===== src/rtl/pe_driver.sv =====
// rtl/pe_driver.sv - sequences weight and activation streams into a PE and captures one result per neuron.
// Optional macro PE_DRIVER_PRELOAD_EN: load the next neuron's weights while the current neuron runs.
module pe_driver #(
    parameter int INPUT_WIDTH  = 8,
    parameter int WEIGHT_WIDTH = 8,
    parameter int INPUT_NUM    = 4,
    parameter int NEURON_NUM   = 2,
    parameter int PE_OUT_WIDTH = 8,
    parameter int PE_LATENCY   = 2,
    localparam int NW = (NEURON_NUM > 1) ? $clog2(NEURON_NUM) : 1
) (
    input  logic                    clk,
    input  logic                    reset,
    input  logic                    start,
    input  logic                    w_valid,
    output logic                    w_ready,
    input  logic [WEIGHT_WIDTH-1:0] w_data,
    input  logic                    x_valid,
    output logic                    x_ready,
    input  logic [INPUT_WIDTH-1:0]  x_data,
    output logic                    new_weight,
    output logic [WEIGHT_WIDTH-1:0] weight,
    output logic                    input_available,
    output logic [INPUT_WIDTH-1:0]  input_data,
    input  logic [PE_OUT_WIDTH-1:0] pe_out,
    output logic                    result_valid,
    output logic [PE_OUT_WIDTH-1:0] result,
    output logic [NW-1:0]           result_idx,
    output logic                    busy,
    output logic                    done
);

    localparam int CW = $clog2(INPUT_NUM + 1);
    localparam int DW = (PE_LATENCY > 0) ? $clog2(PE_LATENCY + 1) : 1;

    localparam logic [CW-1:0] LAST_BEAT   = CW'(INPUT_NUM - 1);
    localparam logic [NW-1:0] LAST_NEURON = NW'(NEURON_NUM - 1);
    localparam logic [DW-1:0] DRAIN_LAST  = DW'((PE_LATENCY > 0) ? PE_LATENCY - 1 : 0);

    localparam logic [2:0] S_IDLE  = 3'd0;
    localparam logic [2:0] S_LOAD  = 3'd1;
    localparam logic [2:0] S_RUN   = 3'd2;
    localparam logic [2:0] S_DRAIN = 3'd3;
    localparam logic [2:0] S_EMIT  = 3'd4;

    logic [2:0]              state_q, state_d;
    logic [CW-1:0]           w_cnt_q, w_cnt_d;
    logic [CW-1:0]           x_cnt_q, x_cnt_d;
    logic [NW-1:0]           n_cnt_q, n_cnt_d;
    logic [DW-1:0]           d_cnt_q, d_cnt_d;
    logic                    new_weight_q;
    logic [WEIGHT_WIDTH-1:0] weight_q, weight_d;
    logic                    input_available_q;
    logic [INPUT_WIDTH-1:0]  input_data_q, input_data_d;
    logic                    result_valid_q;
    logic [PE_OUT_WIDTH-1:0] result_q, result_d;
    logic [NW-1:0]           result_idx_q, result_idx_d;
    logic                    done_q;

    logic w_hs, x_hs, w_last, x_last, last_neuron, bank_ready;

`ifdef PE_DRIVER_PRELOAD_EN
    logic wbank_full_q, wbank_full_d;

    // Preload only targets neurons that still follow the current one.
    assign w_ready = (state_q == S_LOAD) ||
                     (((state_q == S_RUN) || (state_q == S_DRAIN)) &&
                      (n_cnt_q != LAST_NEURON) && !wbank_full_q);
    assign bank_ready = wbank_full_q;

    always_comb begin
        wbank_full_d = wbank_full_q;
        if (state_q == S_EMIT) begin
            wbank_full_d = 1'b0;
        end else if (w_last && (state_q != S_LOAD)) begin
            wbank_full_d = 1'b1;
        end
    end

    always_ff @(posedge clk) begin
        if (reset) begin
            wbank_full_q <= 1'b0;
        end else begin
            wbank_full_q <= wbank_full_d;
        end
    end
`else
    assign w_ready    = (state_q == S_LOAD);
    assign bank_ready = 1'b0;
`endif

    assign x_ready     = (state_q == S_RUN);
    assign w_hs        = w_valid & w_ready;
    assign x_hs        = x_valid & x_ready;
    assign w_last      = w_hs && (w_cnt_q == LAST_BEAT);
    assign x_last      = x_hs && (x_cnt_q == LAST_BEAT);
    assign last_neuron = (n_cnt_q == LAST_NEURON);

    always_comb begin
        state_d      = state_q;
        n_cnt_d      = n_cnt_q;
        d_cnt_d      = d_cnt_q;
        w_cnt_d      = w_cnt_q;
        x_cnt_d      = x_cnt_q;
        weight_d     = weight_q;
        input_data_d = input_data_q;
        result_d     = result_q;
        result_idx_d = result_idx_q;

        if (w_hs) begin
            w_cnt_d  = w_last ? '0 : w_cnt_q + CW'(1);
            weight_d = w_data;
        end
        if (x_hs) begin
            x_cnt_d      = x_last ? '0 : x_cnt_q + CW'(1);
            input_data_d = x_data;
        end

        case (state_q)
            S_IDLE: begin
                if (start) state_d = S_LOAD;
            end
            S_LOAD: begin
                if (w_last) state_d = S_RUN;
            end
            S_RUN: begin
                if (x_last) state_d = (PE_LATENCY == 0) ? S_EMIT : S_DRAIN;
            end
            S_DRAIN: begin
                d_cnt_d = d_cnt_q + DW'(1);
                if (d_cnt_q == DRAIN_LAST) begin
                    d_cnt_d = '0;
                    state_d = S_EMIT;
                end
            end
            S_EMIT: begin
                result_d     = pe_out;
                result_idx_d = n_cnt_q;
                n_cnt_d      = last_neuron ? '0 : n_cnt_q + NW'(1);
                if (last_neuron) begin
                    state_d = S_IDLE;
                end else if (bank_ready) begin
                    state_d = S_RUN;
                end else begin
                    state_d = S_LOAD;
                end
            end
            default: state_d = S_IDLE;
        endcase
    end

    always_ff @(posedge clk) begin
        if (reset) begin
            state_q           <= S_IDLE;
            w_cnt_q           <= '0;
            x_cnt_q           <= '0;
            n_cnt_q           <= '0;
            d_cnt_q           <= '0;
            new_weight_q      <= 1'b0;
            weight_q          <= '0;
            input_available_q <= 1'b0;
            input_data_q      <= '0;
            result_valid_q    <= 1'b0;
            result_q          <= '0;
            result_idx_q      <= '0;
            done_q            <= 1'b0;
        end else begin
            state_q           <= state_d;
            w_cnt_q           <= w_cnt_d;
            x_cnt_q           <= x_cnt_d;
            n_cnt_q           <= n_cnt_d;
            d_cnt_q           <= d_cnt_d;
            new_weight_q      <= w_hs;
            weight_q          <= weight_d;
            input_available_q <= x_hs;
            input_data_q      <= input_data_d;
            result_valid_q    <= (state_q == S_EMIT);
            result_q          <= result_d;
            result_idx_q      <= result_idx_d;
            done_q            <= (state_q == S_EMIT) && last_neuron;
        end
    end

    // Result and done leave the cycle after EMIT; busy drops as done rises.
    assign new_weight      = new_weight_q;
    assign weight          = weight_q;
    assign input_available = input_available_q;
    assign input_data      = input_data_q;
    assign result_valid    = result_valid_q;
    assign result          = result_q;
    assign result_idx      = result_idx_q;
    assign done            = done_q;
    assign busy            = (state_q != S_IDLE);

endmodule


===== config.mk =====
export PLATFORM = ihp-sg13g2
export DESIGN_NAME = pe_driver
export DESIGN_NICKNAME = d
export VERILOG_FILES = /design/src/rtl/pe_driver.sv
export SDC_FILE = /design/constraint.sdc
export NUM_CORES = 1
export LEC_CHECK = 0
export BUFFER_PORTS_ARGS = -buffer_cell sg13g2_buf_2
export CAP_MARGIN = 20
export CORE_MARGIN = 24
export CORE_UTILIZATION = 35
export DETAILED_ROUTE_END_ITERATION = 16
export GPL_TIMING_DRIVEN = 0
export SLEW_MARGIN = 20
export SYNTH_ARGS = -nofsm -noshare
export SYNTH_HDL_FRONTEND = slang
export SYNTH_SLANG_ARGS = --single-unit

===== constraint.sdc =====
create_clock -name clk -period 1.2 [get_ports clk]
set_input_delay 0.24 -clock clk [delete_from_list [all_inputs] [get_ports clk]]
set_output_delay 0.24 -clock clk [all_outputs]
set_load 0.02 [all_outputs]

---- After elaboration in Yosys (flattened, before gate mapping) ----
Cells that the tools add are included.
cells by class
  eq/ne operators ......................... 11
  bitwise gates (word level) .............. 2
  $add $sub $neg .......................... 4
  mux-type cells .......................... 10
  reduce and logical (&&, ||, !) cells .... 6
operators by type and width
  cell                                                    count
  two-way mux 3 bit                                       6
  case mux 3 bit (5 select lines)                         1
  equality test 3 x 2 -> 1 bit (second input constant)    4
  adder 3 x 1 -> 3 bit (second input constant)            2
  inequality test 2 x 1 -> 1 bit (second input constant)  2
  inequality test 2 bit (second input constant)           2
  AND reduction 4 bit                                     1
  equality test 3 x 1 -> 1 bit (second input constant)    1
  equality test 3 bit (second input constant)             1
  logical AND 1 bit                                       3
  logical NOT 3 bit                                       1
  nonzero test 3 bit                                      1
  adder 2 x 1 -> 2 bit (second input constant)            1
  bitwise AND 1 bit                                       2
  equality test 2 x 1 -> 1 bit (second input constant)    1
  two-way mux 1 bit                                       2
  two-way mux 2 bit                                       1
  adder 1 bit (second input constant)                     1
word-level totals
  word-level logic and storage cells ...... 46
  flip-flop bits (word level) ............. 41
  output and inout port bits .............. 32

---- Depth between registers and ports, before layout ----
Gate-level depths: netlist of the first run.
  word-level depth ........................ 5
  gate-level depth with buffers ........... 6
  mapped depth without buffers ............ 5

---- Worst setup path before layout of the first run ----
No wires, ideal clock.
  path type ............................... reg-to-reg
  start point ............................. reg state_q[2]
  end point ............................... reg state_q[1]
  arrival time ............................ 0.831 ns
  cell stages (with the launch flop) ...... 6
  period minus slack after synthesis ...... 0.950 ns
  slack ................................... 0.250 ns
  buffers on the path ..................... 0
  cells stage by stage .................... dfrbpq_1 -> nor2_2 -> and2_1 -> a21o_1 -> or4_1 -> nand3_1
between the ends
  word-level cells in the longest chain between the ends .. 5
ends and longest elaborated chain
  element                                   line  RTL
  start: declaration                        46    logic [2:0] state_q, state_d;
  start signal: assignment                  168   state_q <= state_d;
  equality test 3 x 2 -> 1 bit *            92    assign x_ready = (state_q == S_RUN);
  via x_ready                               19    output logic x_ready,
  bitwise AND 1 bit                         94    assign x_hs = x_valid & x_ready;
  logical AND 1 bit                         96    assign x_last = x_hs && (x_cnt_q == LAST_BEAT);
  inequality test 2 x 1 -> 1 bit (no line)  --
  AND reduction 4 bit (no line)             --
The timed path passes the listed nets; every way through them passes the cells marked *.
A chain may end at the register's enable or synchronous reset.

---- Worst setup path after layout of the first run ----
  start point ............................. reg state_q[2]
  end point ............................... out w_ready
between the ends
  word-level cells in the longest chain between the ends .. 1
ends and longest elaborated chain
  element                       line  RTL
  equality test 3 x 1 -> 1 bit  88    assign w_ready = (state_q == S_LOAD);
  end: declaration              16    output logic w_ready,
No other way between the ends.

==> results.cfg, run 1 <==
[pwr]
power_density_nw_per_um2 = 743
swShare_pct = 21.5
ir_drop_v = 0.00373
p_comb_share_pct = 18.1
switching_power_mw = 0.699
p_clk_share_pct = 18.7
p_leak_nw = 313
internal-power_mw = 2.56
seqPwrFrac_pct = 63.2

[logic_synthesis]
synth.top_cell.area_share_pct = 61.0
yosys_warnings = 1
syn-cell-area_um2 = 3290
ys_ff_latch = 41
yosys-top-cells-area = dfrbpq_1, nand2_1, a21oi_1, nor2_1, xnor2_1
syn_area_per_cell_um2 = 17.8
ys_seq_area_share_pct = 61.0
yosysTopAreaCell = dfrbpq_1
synth_cells = 185
yosys.cell_types.count = 29

[setup_path]
critPathLaunchType = register
r2r-end = state_q[1]
critPathKind = reg -> out
cp_max_fo = 7
critPathArrivalTime_ns = 0.88
crit_path_end_kind = output port
required_ns = 0.96
r2r-start = state_q[1]
cp-startpoint = state_q[2]
rrSetupSlack_ns = 0.13
r2r_cells = 7
endpoint = w_ready

[drt]
drtIter0Drc = 49
first_pass_iters = 4
drc_errors = 0
drtAntennaViolNets = 0
wire_per_inst_um = 21.8
metal4_length_um = 84
vias = 1463
wl_mm = 6.81
wl_metal2_mm = 3.57
viasPerCell = 4.69
wl_metal3_mm = 3.15

[sta]
max_slew_margin_pct = 92.3
fin_ws_ns = 0.0813
slew_violations = 0
drv_fanout = 0
finalCritPeriodShare_pct = 93.2
fmax_ghz = 0.894
period_minus_slack_ns = 1.12
fin_skew_ns = 0.00438
final_hold_viol_count = 0
rsz0062_at_grt = no
setup_viol = 0
worst_pin_slew_ns = 0.192

[clock_tree]
clk_pin_slew_ns = 0.05
cts_num_sinks = 41
clkLatencyLatePin_ns = 0.23
cts_tree = built
ctsHoldBuffers = 0
root_buffer = buf_4
htree_levels = 3
cts_made_buffers = 9
cts.path.max_buffers = 2

[grt]
grt_pass1_vias = 1568
grt_overflow_total = 0
grt_max_degree = 9
grt_pass1_wl_mm = 10.2
antenna_found_initial = 0
grt_usage_pct = 4.53

[worst_hold_path]
hold_depth = 2
hold_path.class = in -> reg

[placement]
dp_hpwl_mm = 5.52
dp_cells = 296
globalplace.congestion = 0.534
dp_slack_ns = -0.0183
portBuffers = 60

[floorplanning]
die_h_um = 145
fp.dieArea_um2 = 21000
start_util_pct = 35.9
num_rows = 25
coreArea_um2 = 9160
tap_cells = 0
die_w_um = 145
io_pins = 61

[final_layout]
diodes = 0
final_cell_mix = buf_2, nand2_1, tiehi, dfrbpq_1, a21oi_1
area_growth_pct = 33.2
num-nets-final = 336
drive_above_1_share_pct = 27.9
nFillCells = 562
stdcell_count = 312
final_common_cell = buf_2
fin_util_pct = 47.9

[job]
cap_violations = 0

[run_status]
status = completed
==> power groups by stage <==
stage               logic (mW)  clock network [mW]  registers (mW)
finish                   0.590               0.608            2.06
global route             0.660               0.693            2.07
CTS                      0.594               0.637            2.06
detailed placement       0.588                   0            2.08
global placement         0.560                   0            2.08
floorplan                0.339                   0            2.11
==> worst min-delay path by stage <==
stage	to	from	slack (ns)
floorplan	w_cnt_q[2]	w_cnt_q[2]	0.26
global placement	x_cnt_q[2]	x_cnt_q[2]	0.27
detailed placement	x_cnt_q[2]	x_cnt_q[2]	0.28
CTS	result_valid	reset	0.16
global route	input_data[5]	x_data[5]	0.16
finish	result_valid	reset	0.17
==> critical path, cell delays in order (launching register included) <==
cell	delay, ns
dfrbpq_1	0.24
nand2b_1	0.16
nor2_2	0.12
buf_2	0.13
==> timing repair <==
item | in CTS | in global routing
hold endpoints to repair | 0 | 0
resized for setup | 1 | 4
setup buffers | 0 | 0
endpoints found under the setup margin | 9 | 14
==> registers in the layout (all words and copies together), names as in the netlist <==
register         count
new_weight           1
result_idx           1
result_valid         1
weight               8
d_cnt_q              2
input_available      1
last_neuron          1
result               8
done                 1
w_cnt_q              3
x_cnt_q              3
state_q              3
input_data           8
==> per-stage QoR <==
| step | hold WS [ns] | instance area, µm² | total power [mW] | setup TNS [ns] |
|---|---|---|---|---|
| after floorplan | 0.257 | 3580 | 2.45 | 0 |
| after global placement | 0.271 | 4130 | 2.64 | 0 |
| after detailed placement | 0.276 | 4210 | 2.67 | -0.0217 |
| after CTS | 0.163 | 4380 | 3.29 | 0 |
| after global routing | 0.159 | 4390 | 3.42 | 0 |
| final | 0.170 | 4390 | 3.26 | 0 |
==> cell usage after synthesis <==
library cell	number
buf_1	4
tiehi	1
a21oi_2	1
or2_2	1
nor4_1	2
inv_1	6
dfrbpq_1	41
nor2b_1	1
nor3_1	5
or4_1	1
nand3_1	1
a21o_2	1
nand2_2	3
nand2_1	54
nand4_1	2
nor2_1	12
a21oi_1	25
and3_1	3
nand3b_1	1
o21ai_1	2
buf_16	1
xor2_1	2
nor2_2	2
xnor2_1	4
a21o_1	1
buf_2	3
nor3_2	1
and2_1	3
nand2b_1	1
==> metal layers <==
| metal | global-route usage, % | part of all wire (%) | vias up |
|---|---|---|---|
| Metal1 | - | - | 845 |
| Metal2 | 11.0 | 52 | 605 |
| Metal3 | 7.53 | 46 | 13 |
| Metal4 | 0 | 1.2 | 0 |
| Metal5 | 0 | 0 | - |
==> kinds of logic (layout without fill, tap and decap cells) <==
kind of cell           after synthesis  count (layout)  share of synthesized area [%]
AO/OA/AOI/OAI                       30              30                           8.71
XOR/XNOR                             6               6                           2.64
buffers and inverters               14             101                           4.08
flip-flops                          41              41                           61.0
other                                1              41                          0.220
AND/OR/NAND/NOR                     93              93                           23.4
==> final cells by class <==
type                            instances  area (µm²)  share of cell area [%]
Timing Repair Buffer                   71         630                    14.4
Clock inverter                          7        38.1                   0.869
Clock buffer                            9         131                    2.98
Inverter                                6        32.7                   0.745
Sequential cell                        41        2010                    45.8
Multi-Input combinational cell        129        1140                    26.1
Buffer                                  8         102                    2.32
Tie cell                               41         298                    6.79
Note: power is estimated with default switching activity, not from simulation.
==> inputs of run 2 (changes only) <==
--- a/config.mk
+++ b/config.mk
@@ -11,6 +11,8 @@
 export CORE_UTILIZATION = 35
 export DETAILED_ROUTE_END_ITERATION = 16
 export GPL_TIMING_DRIVEN = 0
+export PLACE_DENSITY_LB_ADDON = 0.25
+export SKIP_LAST_GASP = 1
 export SLEW_MARGIN = 20
 export SYNTH_ARGS = -nofsm -noshare
 export SYNTH_HDL_FRONTEND = slang
==> run 2 against run 1 <==
Against the previous run:
- die area did not move
- first-iteration DRC count fell by 6.1%
- critical path depth rose by 1
- clock skew rose by 0.0011 ns
- worst setup slack got worse by 0.029 ns
- sequential share of layout area fell by 0.23 points
- clock power rose by 1%
- cell count rose by 0.64%
- global-route usage barely moved
- critical endpoint is now x_ready
==> results.cfg, run 2 (same netlist as run 1, synthesis figures left out) <==
[pwr]
ir_drop_v = 0.00487
switching_power_mw = 0.706
internal-power_mw = 2.56
power_density_nw_per_um2 = 742
p_comb_share_pct = 18.2
p_clk_share_pct = 18.8
seqPwrFrac_pct = 63.1
p_leak_nw = 312
swShare_pct = 21.6

[drt]
drtIter0Drc = 46
wl_mm = 6.79
metal4_length_um = 38
vias = 1506
first_pass_iters = 4
wire_per_inst_um = 21.6
wl_metal2_mm = 3.55
drtAntennaViolNets = 0
wl_metal3_mm = 3.21
viasPerCell = 4.80
drc_errors = 0

[floorplanning]
tap_cells = 0
start_util_pct = 35.9
die_w_um = 145
die_h_um = 145
coreArea_um2 = 9160
fp.dieArea_um2 = 21000
io_pins = 61
num_rows = 25

[clock_tree]
htree_levels = 3
cts_made_buffers = 9
cts.path.max_buffers = 2
cts_tree = built
root_buffer = buf_4
cts_num_sinks = 41
clkLatencyLatePin_ns = 0.22
clk_pin_slew_ns = 0.04
ctsHoldBuffers = 0

[setup_path]
cp_max_fo = 8
required_ns = 0.96
cp_num_buf_inv = 3
slowest_stage = dfrbpq_1
crit_path_end_kind = output port
critPathKind = reg -> out
crit_chain = buf_16 -> buf_2 -> and2_2 -> buf_2
cpMostUsedCell = buf_2
critPathLaunchType = register
cpPeakStageDelay_ns = 0.22
critPathArrivalTime_ns = 0.91
critical_path.top_delay_family = buffers and inverters

[sta]
slew_violations = 0
worst_pin_slew_ns = 0.191
fin_ws_ns = 0.0519
fin_skew_ns = 0.00551
fmax_ghz = 0.871
drv_fanout = 0
setup_viol = 0
max_slew_margin_pct = 92.4
finalCritPeriodShare_pct = 95.7
final_hold_viol_count = 0
rsz0062_at_grt = yes
period_minus_slack_ns = 1.15
hold_slack_ns = 0.178

[grt]
grt_max_degree = 9
grt_pass1_wl_mm = 10.6
grt_pass1_vias = 1639
grt_usage_pct = 4.56
grt_overflow_total = 0
antenna_found_initial = 0

[final_layout]
fin_util_pct = 48.1
area_growth_pct = 33.7
drive_above_1_share_pct = 28.0
diodes = 0
final_cell_mix = buf_2, nand2_1, dfrbpq_1, tiehi, a21oi_1
num-nets-final = 338
final_common_cell = buf_2

[run_status]
status = completed

[placement]
dp_hpwl_mm = 5.46
portBuffers = 60
globalplace.congestion = 0.535
dp_slack_ns = -0.0312

[worst_hold_path]
hold_path.class = in -> reg

[job]
cap_violations = 0
## run 2: final timing paths
| check | to | from | slack, ns | cells past startpoint |
|---|---|---|---|---|
| max reg2reg | result[0] | state_q[1] | 0.09 | 8 |
| max | x_ready | state_q[1] | 0.05 | 4 |
| min | result_valid | reset | 0.18 | 2 |
| min reg2reg | x_cnt_q[2] | x_cnt_q[2] | 0.28 | 2 |
## run 2: metal layers
layer   GRT usage [%]  part of all wire (%)
Metal5              0                     0
Metal4              0                  0.56
Metal2           10.8                    52
Metal3           7.77                    47
## run 2: what timing repair did
| item | 4_1_cts | 5_1_grt |
|---|---|---|
| gates resized for setup | 2 | 4 |
| setup buffers | 0 | 2 |
| setup endpoints to repair | 9 | 10 |
| endpoints found under the hold margin | 0 | 0 |
## run 2: per-stage QoR
step | TNS, ns | area [µm²] | power [mW] | cells
final | 0 | 4400 | 3.27 | 314
after detailed placement | -0.143 | 4210 | 2.67 | 296
after global placement | 0 | 4130 | 2.64 | 285
after global routing | -0.0154 | 4400 | 3.43 | 314
after CTS | 0 | 4380 | 3.29 | 312
after floorplan | 0 | 3580 | 2.45 | 225
## run 2: area by class of cell
type,count,area (µm²)
plain buffers,8,102
clock buffers,9,131
clock inverters,7,38.1
fillers,567,4760
inverters,6,32.7
multi-input cells,129,1150
flip-flops and latches,41,2010
tie cells,41,298
repair buffers,73,646
## run 2: power by group through the flow
stage / clock network [mW] / registers [mW] / logic [mW]
final: 0.614 / 2.06 / 0.593
after global routing: 0.698 / 2.07 / 0.664
after CTS: 0.635 / 2.06 / 0.593
after detailed placement: 0 / 2.08 / 0.587
after global placement: 0 / 2.08 / 0.562
after floorplan: 0 / 2.11 / 0.339
==> inputs of run 3 (changes only) <==
--- a/config.mk
+++ b/config.mk
@@ -12,6 +12,7 @@
 export DETAILED_ROUTE_END_ITERATION = 16
 export GPL_TIMING_DRIVEN = 0
 export PLACE_DENSITY_LB_ADDON = 0.25
+export SETUP_SLACK_MARGIN = 0.2
 export SKIP_LAST_GASP = 1
 export SLEW_MARGIN = 20
 export SYNTH_ARGS = -nofsm -noshare
==> run 3 against run 2 <==
Against the previous run:
- clock power about the same
- global-route usage increased by 0.11 points
- sequential power about the same
- worst setup slack improved by 0.11 ns
- die area unchanged
==> results.cfg, run 3 (same netlist as run 1, synthesis figures left out) <==
[run_status]
status = completed

[final_layout]
area_growth_pct = 45.4
diodes = 0
final_cell_mix = buf_2, nand2_1, tiehi, dfrbpq_1, a21oi_1
final_common_cell = buf_2
nFillCells = 547
drive_above_1_share_pct = 32.2
num-nets-final = 356
stdcell_count = 332

[grt]
grt_pass1_wl_mm = 10.9
grt_usage_pct = 4.67
grt_pass1_vias = 1665
grt_max_degree = 9
grt_overflow_total = 0
antenna_found_initial = 0

[sta]
max_slew_margin_pct = 92.5
final_hold_viol_count = 0
setup_viol = 0
fin_skew_ns = 0.00563
fmax_ghz = 0.959
finalCritPeriodShare_pct = 86.9
finalSetupTns_ns = 0
hold_slack_ns = 0.179
slew_violations = 0
rsz0062_at_grt = yes
worst_pin_slew_ns = 0.188
drv_fanout = 0
fin_ws_ns = 0.157
period_minus_slack_ns = 1.04

[setup_path]
critPathLaunchType = register
cp_max_fo = 4
critPathArrivalTime_ns = 1.15
critPathKind = reg -> reg
cp-startpoint = state_q[2]
r2r_cells = 8
r2r-end = state_q[1]
endpoint = state_q[1]
r2r-start = state_q[2]
cpPeakStageDelay_ns = 0.20
required_ns = 1.30
critical_path.top_delay_family = simple AND/OR/NAND/NOR gates
crit_chain = nand2b_2 -> buf_1 -> buf_1 -> buf_2 -> buf_1 -> buf_1 -> or4_1 -> nand3_1
rrSetupSlack_ns = 0.16
cp_num_buf_inv = 5
crit_path_end_kind = register
slowest_stage = dfrbpq_2
cpMostUsedCell = buf_1
cp.depth = 8

[drt]
first_pass_iters = 4
drc_errors = 0
wire_per_inst_um = 21.3
wl_mm = 7.07
drtIter0Drc = 72
drtAntennaViolNets = 0
viasPerCell = 4.80
vias = 1594

[pwr]
p_leak_nw = 297
power_density_nw_per_um2 = 746
ir_drop_v = 0.00472
finalPower_mw = 3.57

[clock_tree]
cts_made_buffers = 9
clkLatencyLatePin_ns = 0.22
htree_levels = 3
clk_pin_slew_ns = 0.04
ctsHoldBuffers = 0
cts_num_sinks = 41
cts_tree = built
cts.path.max_buffers = 2
root_buffer = buf_4

[floorplanning]
fp.dieArea_um2 = 21000
coreArea_um2 = 9160
tap_cells = 0
die_w_um = 145
die_h_um = 145
start_util_pct = 35.9
num_rows = 25
io_pins = 61

[placement]
dp_cells = 296
dp_slack_ns = -0.0312
globalplace.congestion = 0.535
dp_hpwl_mm = 5.46
portBuffers = 60

[job]
cap_violations = 0

[worst_hold_path]
hold_path.class = in -> reg
run 3: timing repair:
item                       4_1_cts  5_1_grt
setup endpoints to repair       38       33
resized for setup               20       22
cloned                           0        0
pin swaps                        2        9
setup buffers                   14        6
run 3: layout make-up:
| class | instances | area (µm²) | area share (%) |
|---|---|---|---|
| tie cells | 41 | 298 | 6.21 |
| clock inverters | 7 | 38.1 | 0.796 |
| multi-input cells | 129 | 1190 | 24.8 |
| inverters | 6 | 34.5 | 0.720 |
| flip-flops and latches | 41 | 2010 | 42.1 |
| clock buffers | 9 | 131 | 2.73 |
| plain buffers | 8 | 131 | 2.73 |
| repair buffers | 91 | 954 | 19.9 |
run 3: worst reg2reg max path, delay by kind of cell (launching register included):
kind / cells / stage delay (ns)
AND/OR/NAND/NOR: 3 / 0.37
buffers and inverters: 5 / 0.34
flip-flops: 1 / 0.20
run 3: per-layer routing:
metal   vias to the layer above  global-route usage (%)  routed length (µm)
Metal5                        -                       0                   0
Metal3                       12                    7.76                3220
Metal2                      697                    11.3                3780
Metal4                        0                  0.0431                  72
Metal1                      885                       -                   -
run 3: worst min-delay path by stage:
stage | startpoint | to | slack, ns | cells after the start
after floorplan | w_cnt_q[2] | w_cnt_q[2] | 0.26 | 2
after global placement | x_cnt_q[2] | x_cnt_q[2] | 0.27 | 2
after detailed placement | x_cnt_q[2] | x_cnt_q[2] | 0.27 | 2
after CTS | pe_out[7] | result[7] | 0.17 | 3
after global routing | x_data[2] | input_data[2] | 0.17 | 3
final | reset | result_valid | 0.18 | 2
run 3: stage by stage:
| stage | util [%] | instance area, µm² |
|---|---|---|
| after floorplan | - | 3580 |
| after global placement | 45.0 | 4130 |
| after detailed placement | 45.9 | 4210 |
| after CTS | 50.0 | 4580 |
| after global routing | 52.3 | 4790 |
| final | 52.3 | 4790 |
run 3: power by group:
| part | internal, mW | total (mW) | switching (mW) |
|---|---|---|---|
| Sequential | 2.01 | 2.06 | 0.0503 |
| Combinational | 0.488 | 0.898 | 0.410 |
| Clock | 0.293 | 0.616 | 0.322 |
